`src/rtl/seq_mul8_pkg.sv`:
```
// ---------------------------------------------------------------------------
// seq_mul8_pkg
// Shared definitions for the sequential 8x8 nibble-scheduled multiplier.
//   - state_e     : controller states (IDLE=0, MUL=1, DONE=2)
//   - STEP_*      : step numbers of the four nibble partial products
//   - ACC_W       : accumulator / result width
//   - step_shift  : left shift that aligns a partial product for its step
//   - align_product : widens an 8-bit partial product to ACC_W and aligns it
// ---------------------------------------------------------------------------
package seq_mul8_pkg;

  typedef enum logic [1:0] {
    ST_IDLE = 2'd0,
    ST_MUL  = 2'd1,
    ST_DONE = 2'd2
  } state_e;

  // Step order: al*bl, ah*bl, al*bh, ah*bh
  localparam logic [1:0] STEP_LL = 2'd0;
  localparam logic [1:0] STEP_HL = 2'd1;
  localparam logic [1:0] STEP_LH = 2'd2;
  localparam logic [1:0] STEP_HH = 2'd3;

  localparam int ACC_W = 16;

  // The two cross products both sit at nibble offset 1
  function automatic logic [3:0] step_shift(input logic [1:0] step);
    logic [3:0] sh;
    case (step)
      STEP_LL: sh = 4'd0;
      STEP_HL: sh = 4'd4;
      STEP_LH: sh = 4'd4;
      default: sh = 4'd8;
    endcase
    return sh;
  endfunction

  // Widen before shifting so the high partial product is never truncated
  function automatic logic [ACC_W-1:0] align_product(input logic [7:0] p,
                                                     input logic [1:0] step);
    logic [ACC_W-1:0] wide;
    wide = {{(ACC_W-8){1'b0}}, p};
    return wide << step_shift(step);
  endfunction

endpackage

```
`src/rtl/mul4x4_exact.sv`:
```
// ---------------------------------------------------------------------------
// mul4x4_exact
// Purely combinational unsigned 4x4 -> 8 multiplier, shared by all steps.
//   x : input  [3:0]  nibble operand
//   y : input  [3:0]  nibble operand
//   p : output [7:0]  x * y (max 225, always fits)
// ---------------------------------------------------------------------------
module mul4x4_exact (
  input  logic [3:0] x,
  input  logic [3:0] y,
  output logic [7:0] p
);

  // Zero-extend both operands so the product is computed at full 8-bit width
  assign p = {4'b0000, x} * {4'b0000, y};

endmodule

```
`src/rtl/seq_mul8_sched.sv`:
```
// ---------------------------------------------------------------------------
// seq_mul8_sched
// Sequential 8x8 unsigned multiplier that reuses one 4x4 multiplier over the
// four nibble partial products, one product per clock. An optional
// approximate mode skips the low x low product (r[3:0] forced to zero) and
// finishes one cycle sooner.
//
// Parameters:
//   APPROX_EN : 1 = per-request approx input honoured, 0 = always exact
// Ports:
//   clk       : input        rising-edge clock
//   rst       : input        synchronous active-high reset
//   in_valid  : input        operand request
//   in_ready  : output       high in IDLE, request accepted on valid&&ready
//   a, b      : input  [7:0] unsigned operands
//   approx    : input        per-request approximate mode
//   out_valid : output       high in DONE, result available on r
//   out_ready : input        consumer accepts result
//   r         : output [15:0] accumulator (meaningful when out_valid)
//   busy      : output       high whenever not in IDLE
// ---------------------------------------------------------------------------
module seq_mul8_sched
  import seq_mul8_pkg::*;
#(
  parameter int unsigned APPROX_EN = 1
) (
  input  logic        clk,
  input  logic        rst,
  input  logic        in_valid,
  output logic        in_ready,
  input  logic [7:0]  a,
  input  logic [7:0]  b,
  input  logic        approx,
  output logic        out_valid,
  input  logic        out_ready,
  output logic [15:0] r,
  output logic        busy
);

  state_e             state_q, state_d;
  logic [1:0]         step_q, step_d;
  logic [ACC_W-1:0]   acc_q, acc_d;
  logic [7:0]         a_q, a_d;
  logic [7:0]         b_q, b_d;
  logic               approx_q, approx_d;

  logic               approx_eff;
  logic [3:0]         mul_x;
  logic [3:0]         mul_y;
  logic [7:0]         mul_p;
  logic [ACC_W-1:0]   aligned_p;
  logic               add_en;

  assign approx_eff = approx && (APPROX_EN != 0);

  // Step bit 0 selects the high nibble of a, step bit 1 the high nibble of b,
  // which yields the order al*bl, ah*bl, al*bh, ah*bh.
  assign mul_x = step_q[0] ? a_q[7:4] : a_q[3:0];
  assign mul_y = step_q[1] ? b_q[7:4] : b_q[3:0];

  mul4x4_exact u_mul (
    .x (mul_x),
    .y (mul_y),
    .p (mul_p)
  );

  assign aligned_p = align_product(mul_p, step_q);

  // Approximate requests start at STEP_HL, so this guard only matters if the
  // step counter were ever at STEP_LL in approximate mode.
  assign add_en = !(approx_q && (step_q == STEP_LL));

  // Outputs decode the registered state only; no handshake input feeds them.
  assign in_ready  = (state_q == ST_IDLE);
  assign out_valid = (state_q == ST_DONE);
  assign busy      = (state_q != ST_IDLE);
  assign r         = acc_q;

  always_comb begin
    state_d  = state_q;
    step_d   = step_q;
    acc_d    = acc_q;
    a_d      = a_q;
    b_d      = b_q;
    approx_d = approx_q;

    case (state_q)
      ST_IDLE: begin
        if (in_valid) begin
          a_d      = a;
          b_d      = b;
          approx_d = approx_eff;
          acc_d    = '0;
          step_d   = approx_eff ? STEP_HL : STEP_LL;
          state_d  = ST_MUL;
        end
      end

      ST_MUL: begin
        acc_d  = acc_q + (add_en ? aligned_p : {ACC_W{1'b0}});
        step_d = step_q + 2'd1;
        if (step_q == STEP_HH) begin
          step_d  = STEP_LL;
          state_d = ST_DONE;
        end
      end

      ST_DONE: begin
        // Result held here; a new request can only be taken once back in IDLE
        if (out_ready) begin
          state_d = ST_IDLE;
        end
      end

      default: begin
        state_d = ST_IDLE;
        step_d  = STEP_LL;
      end
    endcase
  end

  // Reset wins over every handshake in the same cycle and clears all state
  always_ff @(posedge clk) begin
    if (rst) begin
      state_q  <= ST_IDLE;
      step_q   <= STEP_LL;
      acc_q    <= '0;
      a_q      <= '0;
      b_q      <= '0;
      approx_q <= 1'b0;
    end else begin
      state_q  <= state_d;
      step_q   <= step_d;
      acc_q    <= acc_d;
      a_q      <= a_d;
      b_q      <= b_d;
      approx_q <= approx_d;
    end
  end

endmodule

```
`config.mk`:
```
export PLATFORM = asap7
export DESIGN_NAME = seq_mul8_sched
export DESIGN_NICKNAME = d
export VERILOG_FILES = /design/src/rtl/seq_mul8_pkg.sv /design/src/rtl/mul4x4_exact.sv /design/src/rtl/seq_mul8_sched.sv
export SDC_FILE = /design/constraint.sdc
export NUM_CORES = 1
export LEC_CHECK = 0
export BUFFER_PORTS_ARGS = -buffer_cell BUFx2_ASAP7_75t_R
export CAP_MARGIN = 20
export CORE_AREA = 1 1 11.4 10.5
export CORNER = BC
export CTS_CLUSTER_SIZE = 12
export DETAILED_ROUTE_END_ITERATION = 10
export DIE_AREA = 0 0 12.4 11.5
export HOLD_SLACK_MARGIN = 3.0
export PLACE_DENSITY_LB_ADDON = 0.25
export SYNTH_ARGS = -nofsm -noshare
export SYNTH_HDL_FRONTEND = slang
export SYNTH_HIERARCHICAL = 1
export SYNTH_MINIMUM_KEEP_SIZE = 0
export SYNTH_SLANG_ARGS = --single-unit
```
`constraint.sdc`:
```
# times in ps, capacitances in fF
create_clock -name clk -period 680 [get_ports clk]
set_input_delay 102 -clock clk [delete_from_list [all_inputs] [get_ports clk]]
set_output_delay 102 -clock clk [all_outputs]
set_load 0.5 [all_outputs]
```
## After elaboration in Yosys (flattened, before gate mapping)

Index checks and enable logic that the tools add are counted.

| storage, ports and cells | value |
|---|---|
| register bits after elaboration | 37 |
| output and inout port bits | 19 |
| input bits | 21 |

| cells by class | value |
|---|---|
| bitwise logic cells | 1 |
| reductions and logical operators | 10 |
| mux-type cells | 14 |
| shift-type cells | 1 |
| multipliers | 1 |
| eq/ne operators | 8 |
| $add $sub $neg | 2 |

Operators with widths:

| cell | count |
|---|---|
| $mux W16 | 2 |
| $pmux W16 S2 | 1 |
| $add A16 B16 Y16 | 1 |
| $shl A8 B4 Y16 | 1 |
| $pmux W2 S3 | 2 |
| $mux W2 | 5 |
| $mul A4 B4 Y8 | 1 |
| $mux W4 | 2 |
| $pmux W4 S2 | 1 |
| $eq A2 B2 Y1 const B | 3 |
| $reduce_and A2 Y1 | 3 |
| $eq A2 B1 Y1 const B | 2 |
| $logic_not A2 Y1 | 2 |
| $ne A2 B2 Y1 const B | 2 |
| $reduce_bool A2 Y1 | 2 |
| $reduce_and A3 Y1 | 1 |
| $add A2 B1 Y2 const B | 1 |
| $ne A2 B1 Y1 const B | 1 |
| $reduce_or A2 Y1 | 1 |
| $logic_and A1 B1 Y1 | 1 |
| $mux W1 | 1 |
| $not A1 Y1 | 1 |

## Longest topological paths before layout

Gate-level depths: netlist of run 1.

| logic depth | value |
|---|---|
| depth after elaboration | 7 |
| gate-level depth with buffers | 24 |
| depth with buffers taken out | 19 |

## Modules after synthesis

The synthesis of run 1 kept the hierarchy.

Modules (own cells, without submodules):

| module | area an instance (um^2) | cells each | instances |
|---|---|---|---|
| seq_mul8_sched | 47.706 | 405 | 1 |
| mul4x4_exact | 8.529 | 76 | 1 |

## Least setup slack after synthesis of run 1

No wires, ideal clock.

| timing path | value |
|---|---|
| path kind | flip-flop to flip-flop |
| from | register step_q[1] |
| to | register acc_q[12] (netlist: r[12]) |
| setup slack | 102.8 ps |
| period minus slack after synthesis | 577.2 ps |
| data arrival time | 562.1 ps |
| library setup time | 15.2 ps |
| stages on the path, launching flop included | 23 |
| path buffers | 3 |
| path through | DFFHQNx1 BUFx2 BUFx2 NAND2x1 OA21x2 BUFx6f AND2x2 XNOR2x2 XNOR2x2 FAx1 INVx1 FAx1 OA211x2 OA33x2 XOR2x1 AOI221x1 OA211x2 AND5x1 AO211x2 AOI21x1 OR5x1 NAND2x1 OA31x2 |

| on the way | value |
|---|---|
| elaborated cells on any way between the ends | 12 |

RTL lines:

| what | line | source |
|---|---|---|
| start, declared | seq_mul8_sched.sv:41 | `logic [1:0] step_q, step_d;` |
| start signal, assigned | seq_mul8_sched.sv:133 | `step_q <= step_d;` |
| $mux W4 | seq_mul8_sched.sv:59 | `assign mul_y = step_q[1] ? b_q[7:4] : b_q[3:0];` |
| via mul_y[2] | seq_mul8_sched.sv:49 | `logic [3:0] mul_y;` |
| $mul A4 B4 Y8 | mul4x4_exact.sv:15 | `assign p = {4'b0000, x} * {4'b0000, y};` |
| via mul_p[6] | seq_mul8_sched.sv:50 | `logic [7:0] mul_p;` |
| $shl A8 B4 Y16 | seq_mul8_pkg.sv:43 | `return wide << step_shift(step);` |
| $mux W16 | seq_mul8_sched.sv:100 | `acc_d = acc_q + (add_en ? aligned_p : {ACC_W{1'b0}});` |
| $add A16 B16 Y16 | seq_mul8_sched.sv:100 |  |
| $pmux W16 S2 | seq_mul8_sched.sv:87 | `case (state_q)` |
| end signal, assigned | seq_mul8_sched.sv:127 | `acc_q <= '0;` |
| end signal, assigned | seq_mul8_sched.sv:134 | `acc_q <= acc_d;` |
| end, declared | seq_mul8_sched.sv:42 | `logic [ACC_W-1:0] acc_q, acc_d;` |

The timed path passes the listed nets, and every way through them passes these cells.
A chain may end at the register's enable or synchronous reset.

## Worst setup path after layout of run 1

| timing path | value |
|---|---|
| from | register step_q[0] |
| to | register acc_q[12] (netlist: r[12]) |

| on the way | value |
|---|---|
| elaborated cells on any way between the ends | 12 |

RTL lines:

| what | line | source |
|---|---|---|
| $mux W4 | seq_mul8_sched.sv:58 | `assign mul_x = step_q[0] ? a_q[7:4] : a_q[3:0];` |
| via mul_x[2] | seq_mul8_sched.sv:48 | `logic [3:0] mul_x;` |
| $mul A4 B4 Y8 | mul4x4_exact.sv:15 |  |
| via mul_p[6] | seq_mul8_sched.sv:50 |  |
| $shl A8 B4 Y16 | seq_mul8_pkg.sv:43 |  |
| $mux W16 | seq_mul8_sched.sv:100 |  |
| $add A16 B16 Y16 | seq_mul8_sched.sv:100 |  |
| $pmux W16 S2 | seq_mul8_sched.sv:87 |  |

The timed path passes the listed nets, and every way through them passes these cells.

==> results of run 1 <==
==> cell type report <==
class                   count  area, um2  share of cell area
repair buffers             41       3.02              0.0508
clock inverters             2      0.233             0.00392
clock buffers               6      0.802              0.0135
multi-input cells         368       40.4               0.680
inverters                  47       2.17              0.0365
flip-flops and latches     37       10.8               0.182
well taps                  68       1.98              0.0334
==> worst paths after layout <==
path,startpoint,end,slack [ps],cells after the start
hold / removal,r[0],r[0],54,2
setup reg to reg,step_q[0],r[12],90,19
setup / recovery,step_q[0],r[12],90,19
hold reg to reg,r[0],r[0],54,2
==> cell families (layout without fill, tap and decap cells) <==
| logic type | count (synthesis) | in the layout | synth area share |
|---|---|---|---|
| compound gates | 160 | 160 | 0.325 |
| buf+inv | 76 | 96 | 0.0889 |
| flops | 37 | 37 | 0.192 |
| xor+xnor | 33 | 33 | 0.0954 |
| simple gates | 166 | 166 | 0.272 |
| fa+ha+maj | 9 | 9 | 0.0262 |
==> Yosys cell counts, types with 4 or more instances <==
master / n
BUFx2: 20
MAJx2: 5
NOR2x1: 15
OA21x2: 41
AND2x2: 37
AND3x1: 17
AO221x1: 6
OAI21x1: 12
AO21x1: 32
DFFHQNx1: 37
OR2x2: 15
OR3x1: 13
AO32x1: 8
FAx1: 4
XNOR2x2: 23
BUFx6f: 7
NAND2x1: 46
INVx1: 45
AND4x1: 6
AOI21x1: 11
OR4x1: 4
OA211x2: 30
XOR2x2: 5
==> through the flow <==
step | utilization | hold WS, ps | area [um2] | std cells | setup slack [ps]
global placement | 0.614 | 52.0 | 58.4 | 561 | 108
finish | 0.625 | 53.9 | 59.4 | 569 | 89.9
floorplan | - | 50.4 | 56.2 | 481 | 103
CTS | 0.625 | 54.1 | 59.4 | 569 | 92.6
detailed placement | 0.614 | 52.5 | 58.4 | 561 | 93.9
global route | 0.625 | 55.8 | 59.4 | 569 | 69.6
==> per-layer routing <==
| metal | up-vias | share of wire | global-route usage |
|---|---|---|---|
| M1 | 1705 | - | - |
| M7 | - | 0 | 0 |
| M2 | 2283 | 0.39 | 0.239 |
| M3 | 279 | 0.48 | 0.193 |
| M4 | 21 | 0.11 | 0.0272 |
| M6 | 0 | 0 | 0 |
| M5 | 0 | 0.016 | 0.0171 |
==> power groups by stage <==
stage / registers, mW / logic, mW / clock network [mW]
after floorplan: 0.101 / 0.123 / 0
after global placement: 0.104 / 0.128 / 0
after detailed placement: 0.104 / 0.129 / 0
after CTS: 0.101 / 0.130 / 0.0693
after global routing: 0.102 / 0.135 / 0.0719
final: 0.101 / 0.130 / 0.0688
==> state kept, by name (all words and copies together), names as in the netlist <==
signal and cells:
b_q 8, a_q 8, state_q 2, step_q 2, approx_q 1, r 16
==> tightest hold or removal path, stage by stage (launching register included) <==
cell      delay, ps
DFFHQNx1         45
AOI21x1           7
OA21x2           16
==> reports/results.ini, run 1 <==
[run_status]
status = finished clean

[power_and_ir_drop]
powerDensity_mw_per_mm2 = 5040
swShare = 0.372
power_frac_seq = 0.337
power.switching_mw = 0.111
combPwrFrac = 0.433
power.internal_mw = 0.188
p_total_mw = 0.300
cellLeakagePower_nw = 41.4
ir_worst_vdd_v = 0.00203
clkPwrFrac = 0.229

[final_layout]
final_cell_mix = NAND2x1, INVx1, BUFx2
fin_nets = 525
antennaDiodeCount = 0
drive_above_1_share = 0.445
mostFrequentLayoutCell = NAND2x1
syn_to_final_growth_pct = 5.70
fill_cells = 544

[logic_synthesis]
async_flop_share = 0
synth_seq_cells = 37
avgSynthCellArea_um2 = 0.117
syn_area_um2 = 56.2
synth_top_area_share = 0.192
seq_area_frac_synth = 0.192
synthFlopType = DFFHQNx1
synth.distinct_cells = 47
synth_top_area_cell = DFFHQNx1
synth_cells = 481
synthTopCellsByArea = DFFHQNx1, OA21x2, NAND2x1, XNOR2x2, OA211x2
synthesis.nets = 506
yosysWarnings = 33

[cts]
clk_pin_slew_ps = 34
cts_buffers = 5
htree_num_levels = 2
cts-root-buf = BUFx2
insertion_delay_ps = 43
cts_setup_buffers = 0
numClockSinks = 37
ctsResizeCount = 0
hold_buffers = 0
tritoncts = built
max-clock-path-buffers = 2

[die]
die_area_um2 = 143
fp-row-count = 34
start_util = 0.591
top_level_ports = 40
die_x_um = 12.4
core_area_um2 = 95.2
die_y_um = 11.5

[sta]
tightest_slew_ps = 154
finClkSkew_ps = 4.28
fin_crit_sh = 0.868
setup_viol = 0
fin_setup_tns_ps = 0
grt_setup_unrepaired = no
hold_viol = 0
slew_headroom = 0.518
max_freq_mhz = 1690
min_period_ps = 590
final_max_slew_viol_count = 0

[setup_path]
crit_slowest_cell = FAx1
crit_arrival_ps = 624
path_max_fanout = 22
cp_data_required_time_ps = 713
cp_top_family = compound AO/OA/AOI/OAI gates
setup.worst_path.start_class = flop
end_kind = flop
cp_slowest_stage_delay_ps = 79
path_class = flop to flop
crit_buf_inv = 2
cp_cell_sequence = BUFx3 > NAND2x1 > OA21x2 > AND2x2 > XNOR2x2 > FAx1 > INVx1 > FAx1 > OA211x2 > OA33x2 > XOR2x1 > AOI221x1 > OA211x2 > AND5x1 > AO211x2 > AOI21x1 > OR5x1 > NAND2x1 > OA31x2

[placed_design]
port_buffers = 39
gp_congestion = 0.574
dpl.hpwl_um = 871

[global_routing]
grt_util_all_layers = 0.0978
grt_pass1_vias = 4047
grt_max_degree = 32
grt_pass1_wl_um = 1850
grt_overflow_total = 0

[route]
drt-wirelength-per-cell_um = 1.98
m2_length_um = 443
drcViolationCount = 0
drt_iter0_drc = 144
routed_wl_um = 1130
drt-pass1-iter-count = 4
viasPerCell = 7.54
dr_wl_m4_um = 122
ant_nets = 0
vias = 4288
wl_m3_um = 544

[run]
max_cap_viol_count = 0

[worst_hold_path]
worstHoldPathType = flop to flop

No activity file was read; power rests on OpenSTA's default activity.
==> inputs of run 2 (changes only) <==
--- a/config.mk
+++ b/config.mk
@@ -12,6 +12,7 @@
 export CTS_CLUSTER_SIZE = 12
 export DETAILED_ROUTE_END_ITERATION = 10
 export DIE_AREA = 0 0 12.4 11.5
+export GPL_ROUTABILITY_DRIVEN = 0
 export HOLD_SLACK_MARGIN = 3.0
 export PLACE_DENSITY_LB_ADDON = 0.25
 export SYNTH_ARGS = -nofsm -noshare
==> constraint.sdc (replaced) <==
# times in ps, capacitances in fF
create_clock -name clk -period 766 [get_ports clk]
set_input_delay 114.9 -clock clk [delete_from_list [all_inputs] [get_ports clk]]
set_output_delay 114.9 -clock clk [all_outputs]
set_load 0.5 [all_outputs]
==> reports/results.ini, run 2 (synthesis results as in run 1) <==
[final_layout]
final_cell_mix = NAND2x1, INVx1, BUFx2
antennaDiodeCount = 0  ; unchanged
register_area_um2 = 10.8  ; unchanged
mostFrequentLayoutCell = NAND2x1
fin_util = 0.625  ; unchanged
drive_above_1_share = 0.445  ; unchanged
multiInputGateArea_um2 = 40.4  ; unchanged
fin_nets = 525  ; unchanged
syn_to_final_growth_pct = 5.70  ; unchanged
largest_reg_flops = 16  ; unchanged
fill_cells = 541  ; -0.55%

[power_and_ir_drop]
powerDensity_mw_per_mm2 = 4480  ; -11%
cellLeakagePower_nw = 41.4  ; unchanged
power.switching_mw = 0.0990  ; -11%
power_frac_seq = 0.339  ; +0.002
combPwrFrac = 0.432  ; about the same
ir_worst_vdd_v = 0.00210  ; +3.0%
clkPwrFrac = 0.229  ; about the same
swShare = 0.372  ; about the same
power.internal_mw = 0.167  ; -11%
p_total_mw = 0.266  ; -11%

[setup_path]
end_kind = flop
crit_arrival_ps = 614  ; -10 ps
crit_buf_inv = 1  ; -1
r2r_setup_slack_ps = 186  ; +96 ps
reg2reg_depth = 19  ; unchanged
cp_slowest_stage_delay_ps = 80  ; about the same
crit_slowest_cell = FAx1
path_class = flop to flop
cp_top_family = compound AO/OA/AOI/OAI gates
path_max_fanout = 9  ; -59%
r2r-end = r[12]
setup.worst_path.start_class = flop
r2r-start = step_q[1]
cp_cell_sequence = NAND2x1 > OA21x2 > AND2x2 > XNOR2x2 > XNOR2x2 > FAx1 > INVx1 > FAx1 > OA211x2 > OA33x2 > XOR2x1 > AOI221x1 > OA211x2 > AND5x1 > AO211x2 > AOI21x1 > OR5x1 > NAND2x1 > OA31x2
cp_data_required_time_ps = 800  ; +87 ps

[worst_hold_path]
worstHoldPathType = flop to flop
min_path_cells = 2  ; unchanged
worstHoldStart = r[0]
hold-path-endpoint = r[0]

[sta]
max_freq_mhz = 1720  ; +1.8%
grt_setup_unrepaired = no
layout_setup_ws_ps = 186  ; +96.2 ps
finClkSkew_ps = 4.51  ; +0.236 ps
tightest_slew_ps = 154  ; +0.125 ps
final_max_slew_viol_count = 0  ; unchanged
fin_setup_tns_ps = 0  ; unchanged
slew_headroom = 0.517  ; about the same
min_period_ps = 580  ; -10.2 ps
fin_crit_sh = 0.757  ; -0.111
hold_viol = 0  ; unchanged
setup_viol = 0  ; unchanged

[die]
core_area_um2 = 95.2  ; unchanged
die_area_um2 = 143  ; unchanged
fp-row-count = 34  ; unchanged
top_level_ports = 40  ; unchanged
start_util = 0.591  ; unchanged
die_y_um = 11.5  ; unchanged
die_x_um = 12.4  ; unchanged

[global_routing]
grt_pass1_vias = 3956  ; -2.2%
grt_overflow_total = 0  ; unchanged
grt_util_all_layers = 0.0973  ; -0.000462
grt_pass1_wl_um = 1830  ; -0.87%
grt_max_degree = 32  ; unchanged

[route]
viasPerCell = 7.62  ; +1.1%
drt-pass1-iter-count = 4  ; unchanged
routed_wl_um = 1130  ; about the same
vias = 4337  ; +1.1%
ant_nets = 0  ; unchanged
drt_iter0_drc = 87  ; -40%
drcViolationCount = 0  ; unchanged
drt-wirelength-per-cell_um = 1.99  ; about the same

[run_status]
status = finished clean

[cts]
cts-root-buf = BUFx2
insertion_delay_ps = 43  ; about the same
htree_num_levels = 2  ; unchanged
clk_pin_slew_ps = 34  ; about the same
hold_buffers = 0  ; unchanged
cts_buffers = 5  ; unchanged
max-clock-path-buffers = 2  ; unchanged
cts_setup_buffers = 0  ; unchanged
numClockSinks = 37  ; unchanged
tritoncts = built
ctsResizeCount = 0  ; unchanged

[placed_design]
dpl.hpwl_um = 874  ; +0.29%
pre_cts_ws_ps = 192  ; +98.5 ps
port_buffers = 39  ; unchanged

[run]
max_cap_viol_count = 0  ; unchanged

-- run 2: cell counts in the layout (fill, tap and decap cells not counted) --
No cell type changed its count.
-- run 2: final cells by class --
| class | instances | share of cell area |
|---|---|---|
| clock buffers | 6 | 0.0135 |
| clock inverters | 2 | 0.00392 |
| inverters | 47 | 0.0365 |
| multi-input cells | 368 | 0.680 |
| flip-flops and latches | 37 | 0.182 |
| well taps | 68 | 0.0334 |
| repair buffers | 41 | 0.0508 |
-- run 2: per-stage QoR --
stage / area, um2 / cells / hold slack (ps)
CTS: 59.4 / 569 / 54.2
floorplan: 56.2 / 481 / 50.4
global placement: 58.4 / 561 / 51.9
finish: 59.4 / 569 / 54.2
global route: 59.4 / 569 / 55.8
detailed placement: 58.4 / 561 / 52.4
-- run 2: worst max path at each step --
| stage | from | endpoint | slack (ps) | cells after the start |
|---|---|---|---|---|
| after detailed placement | step_q[1] | r[12] | 192 | 19 |
| after global routing | step_q[1] | r[12] | 163 | 19 |
| after floorplan | step_q[1] | r[12] | 189 | 22 |
| after CTS | step_q[1] | r[12] | 191 | 19 |
| final | step_q[1] | r[12] | 186 | 19 |
| after global placement | step_q[1] | r[12] | 204 | 19 |
-- run 2: power by group through the flow --
stage | Sequential [mW] | Combinational (mW) | Clock, mW
6_report | 0.0903 | 0.115 | 0.0610
3_3_place_gp | 0.0929 | 0.113 | 0
3_5_place_dp | 0.0930 | 0.114 | 0
2_1_floorplan | 0.0896 | 0.110 | 0
4_1_cts | 0.0903 | 0.115 | 0.0618
5_1_grt | 0.0909 | 0.120 | 0.0646
-- run 2: worst min-delay path: cells and delay by family (launching register included) --
kind / cells / cell delay [ps]
DFF: 1 / 45
AOI/OAI and AO/OA: 2 / 24
-- run 2: layer usage --
metal	wire, um	global-route usage
M2	471	0.245
M4	107	0.0315
M6	0	0
M3	530	0.181
M7	0	0
M5	21	0.0183
==> inputs of run 3 (changes only) <==
--- a/config.mk
+++ b/config.mk
@@ -5,13 +5,14 @@
 export SDC_FILE = /design/constraint.sdc
 export NUM_CORES = 1
 export LEC_CHECK = 0
+export ABC_AREA = 1
 export BUFFER_PORTS_ARGS = -buffer_cell BUFx2_ASAP7_75t_R
 export CAP_MARGIN = 20
-export CORE_AREA = 1 1 11.4 10.5
+export CORE_AREA = 1 1 11.3 10.5
 export CORNER = BC
 export CTS_CLUSTER_SIZE = 12
 export DETAILED_ROUTE_END_ITERATION = 10
-export DIE_AREA = 0 0 12.4 11.5
+export DIE_AREA = 0 0 12.3 11.5
 export GPL_ROUTABILITY_DRIVEN = 0
 export HOLD_SLACK_MARGIN = 3.0
 export PLACE_DENSITY_LB_ADDON = 0.25
==> constraint.sdc (replaced) <==
# times in ps, capacitances in fF
create_clock -name clk -period 542 [get_ports clk]
set_input_delay 81.3 -clock clk [delete_from_list [all_inputs] [get_ports clk]]
set_output_delay 81.3 -clock clk [all_outputs]
set_load 0.5 [all_outputs]
==> reports/results.ini, run 3 <==
[setup_path]
crit_slowest_cell = DFFHQNx2
cp_data_required_time_ps = 572  ; -228 ps
cp.depth = 27  ; +8
cp_slowest_stage_delay_ps = 62  ; -18 ps
crit_path_frequent_cell = NOR2x1
end_kind = flop
cp_top_family = simple AND/OR/NAND/NOR gates
crit_buf_inv = 4  ; +3
path_max_fanout = 11  ; +2
setup.worst_path.start_class = flop
crit_arrival_ps = 546  ; -68 ps
path_class = flop to flop
reg2reg_depth = 27  ; +8

[cts]
htree_num_levels = 2  ; unchanged
cts-root-buf = BUFx2
max-clock-path-buffers = 2  ; unchanged
insertion_delay_ps = 43  ; about the same
cts_buffers = 5  ; unchanged
hold_buffers = 0  ; unchanged
clk_pin_slew_ps = 36  ; +2 ps
numClockSinks = 37  ; unchanged
tritoncts = built

[logic_synthesis]
synthFlopType = DFFHQNx1
synth.distinct_cells = 36  ; -23%
synthTopCellsByArea = DFFHQNx1, AOI21x1, NAND2x1, OAI21x1, INVx1
yosysMostFrequentCell = INVx1
seq_area_frac_synth = 0.195  ; +0.00319
async_flop_share = 0  ; unchanged
yosysWarnings = 33  ; unchanged
synthesis.nets = 517  ; +2.2%
syn_area_um2 = 55.3  ; -1.6%
synth_seq_cells = 37  ; unchanged
synth_top_area_share = 0.195  ; +0.00319
synth_cells = 492  ; +2.3%
synth_top_area_cell = DFFHQNx1
avgSynthCellArea_um2 = 0.112  ; -3.8%
synth_top_cells_by_count = INVx1, NAND2x1, AOI21x1

[final_layout]
largest_reg_flops = 16  ; unchanged
fin_area_um2 = 60.3  ; +1.4%
fin_nets = 553  ; +5.3%
final_cell_mix = INVx1, NAND2x1, AOI21x1
fin_util = 0.640  ; +0.0152
mostFrequentLayoutCell = INVx1
drive_above_1_share = 0.306  ; -0.139
fill_cells = 540  ; -0.18%
antennaDiodeCount = 0  ; unchanged
syn_to_final_growth_pct = 8.93
stdcell_count = 597  ; +4.9%

[die]
die_y_um = 11.5  ; unchanged
core_area_um2 = 94.2  ; -1.0%
die_x_um = 12.3  ; -0.81%
die_area_um2 = 141  ; -0.81%
top_level_ports = 40  ; unchanged
start_util = 0.587  ; -0.00353
fp-row-count = 34  ; unchanged

[route]
routed_wl_um = 1010  ; -11%
drt_iter0_drc = 45  ; -48%
m2_length_um = 441  ; -6.4%
dr_wl_m4_um = 95  ; -11%
ant_nets = 0  ; unchanged
wl_m3_um = 450  ; -15%
drt-wirelength-per-cell_um = 1.69  ; -15%
vias = 3892  ; -10%
drt-pass1-iter-count = 3  ; -1
drcViolationCount = 0  ; unchanged
viasPerCell = 6.52  ; -14%

[power_and_ir_drop]
cellLeakagePower_nw = 40.1  ; -3.3%
ir_worst_vdd_v = 0.00219  ; +4.2%
p_total_mw = 0.296  ; +11%
powerDensity_mw_per_mm2 = 4910  ; +9.6%

[worst_hold_path]
worstHoldPathType = primary input to flop
min_path_cells = 2  ; unchanged

[placed_design]
dpl.hpwl_um = 826  ; -5.5%
port_buffers = 39  ; unchanged
numPlacedInstances = 586  ; +4.5%
pre_cts_ws_ps = 12.9  ; -180 ps
dpl_cell_area_um2 = 58.9  ; +0.90%

[sta]
setup_viol = 0  ; unchanged
hold_slack_ps = 48.9  ; -5.28 ps
layout_setup_ws_ps = 25.7  ; -161 ps
slew_headroom = 0.530  ; +0.0123
fin_setup_tns_ps = 0  ; unchanged
fin_crit_sh = 0.953  ; +0.196
max_freq_mhz = 1940  ; +12%
tightest_slew_ps = 150  ; -3.93 ps
grt_setup_unrepaired = no
final_max_slew_viol_count = 0  ; unchanged
finClkSkew_ps = 4.69  ; +0.173 ps
hold_viol = 0  ; unchanged
min_period_ps = 516  ; -63.5 ps

[run]
max_cap_viol_count = 0  ; unchanged

[run_status]
status = finished clean

[global_routing]
grt_pass1_wl_um = 1690  ; -8.0%
grt_util_all_layers = 0.0906  ; -0.00671
grt_overflow_total = 0  ; unchanged
grt_pass1_vias = 3713  ; -6.1%
grt_max_degree = 26  ; -19%

-- run 3: cell types whose count changed after synthesis, sizes merged, moves of 22 or more --
cell   before  now
AOI21      11   47
INV        47   88
NAND2      46   79
NOR2       15   44
OA211      30    3
OAI21      12   34
XNOR2      25    1
-- run 3: cell families (layout without fill, tap and decap cells) --
kind of cell | count (synthesis) | count (layout) | share of synthesized area
XOR/XNOR | 24 | 24 | 0.0717
AND/OR/NAND/NOR | 170 | 170 | 0.316
flip-flops | 37 | 37 | 0.195
adder cells (fa/ha/maj) | 6 | 6 | 0.0195
buffers and inverters | 104 | 141 | 0.0978
AO/OA/AOI/OAI | 151 | 151 | 0.300
-- run 3: cell type report --
class                           instances  area (um2)  area share
Clock buffer                            6       0.802      0.0133
Clock inverter                          2       0.233     0.00387
Multi-Input combinational cell        351        39.1       0.649
Inverter                               88        3.94      0.0653
Sequential cell                        37        10.8       0.180
Timing Repair Buffer                   45        3.37      0.0559
Tap cell                               68        1.98      0.0329
-- run 3: final timing paths --
check,from,to,slack (ps)
setup / recovery,step_q[0],r[14],26
hold / removal,b[6],b_q[6],49
setup reg to reg,step_q[0],r[14],26
hold reg to reg,a_q[6],a_q[6],50
-- run 3: timing repair --
item	in CTS	in global routing
setup buffers	0	3
gates resized for setup	0	2
setup endpoints to repair	0	9
endpoints found under the hold margin	0	0
-- run 3: where the power goes --
| group | switching (mW) | internal, mW | leakage, nW |
|---|---|---|---|
| sequential | 0.00525 | 0.110 | 6.11 |
| combinational | 0.0585 | 0.0362 | 33.1 |
| clock | 0.0453 | 0.0410 | 0.870 |
-- run 3: per-layer routing --
layer	share of wire	GRT usage
M2	0.44	0.235
M3	0.45	0.165
M4	0.094	0.0267
M5	0.021	0.0159
M6	0	0
M7	0	0
-- run 3: worst register-to-register path, delay by kind of cell (launching register included) --
kind                       cells  stage delay [ps]
adders and majority gates      2               71
buffers and inverters          4               65
DFF                            1               62
xor gates and xnor gates       2               40
AOI/OAI and AO/OA              6               92
and+or+nand+nor               13              175
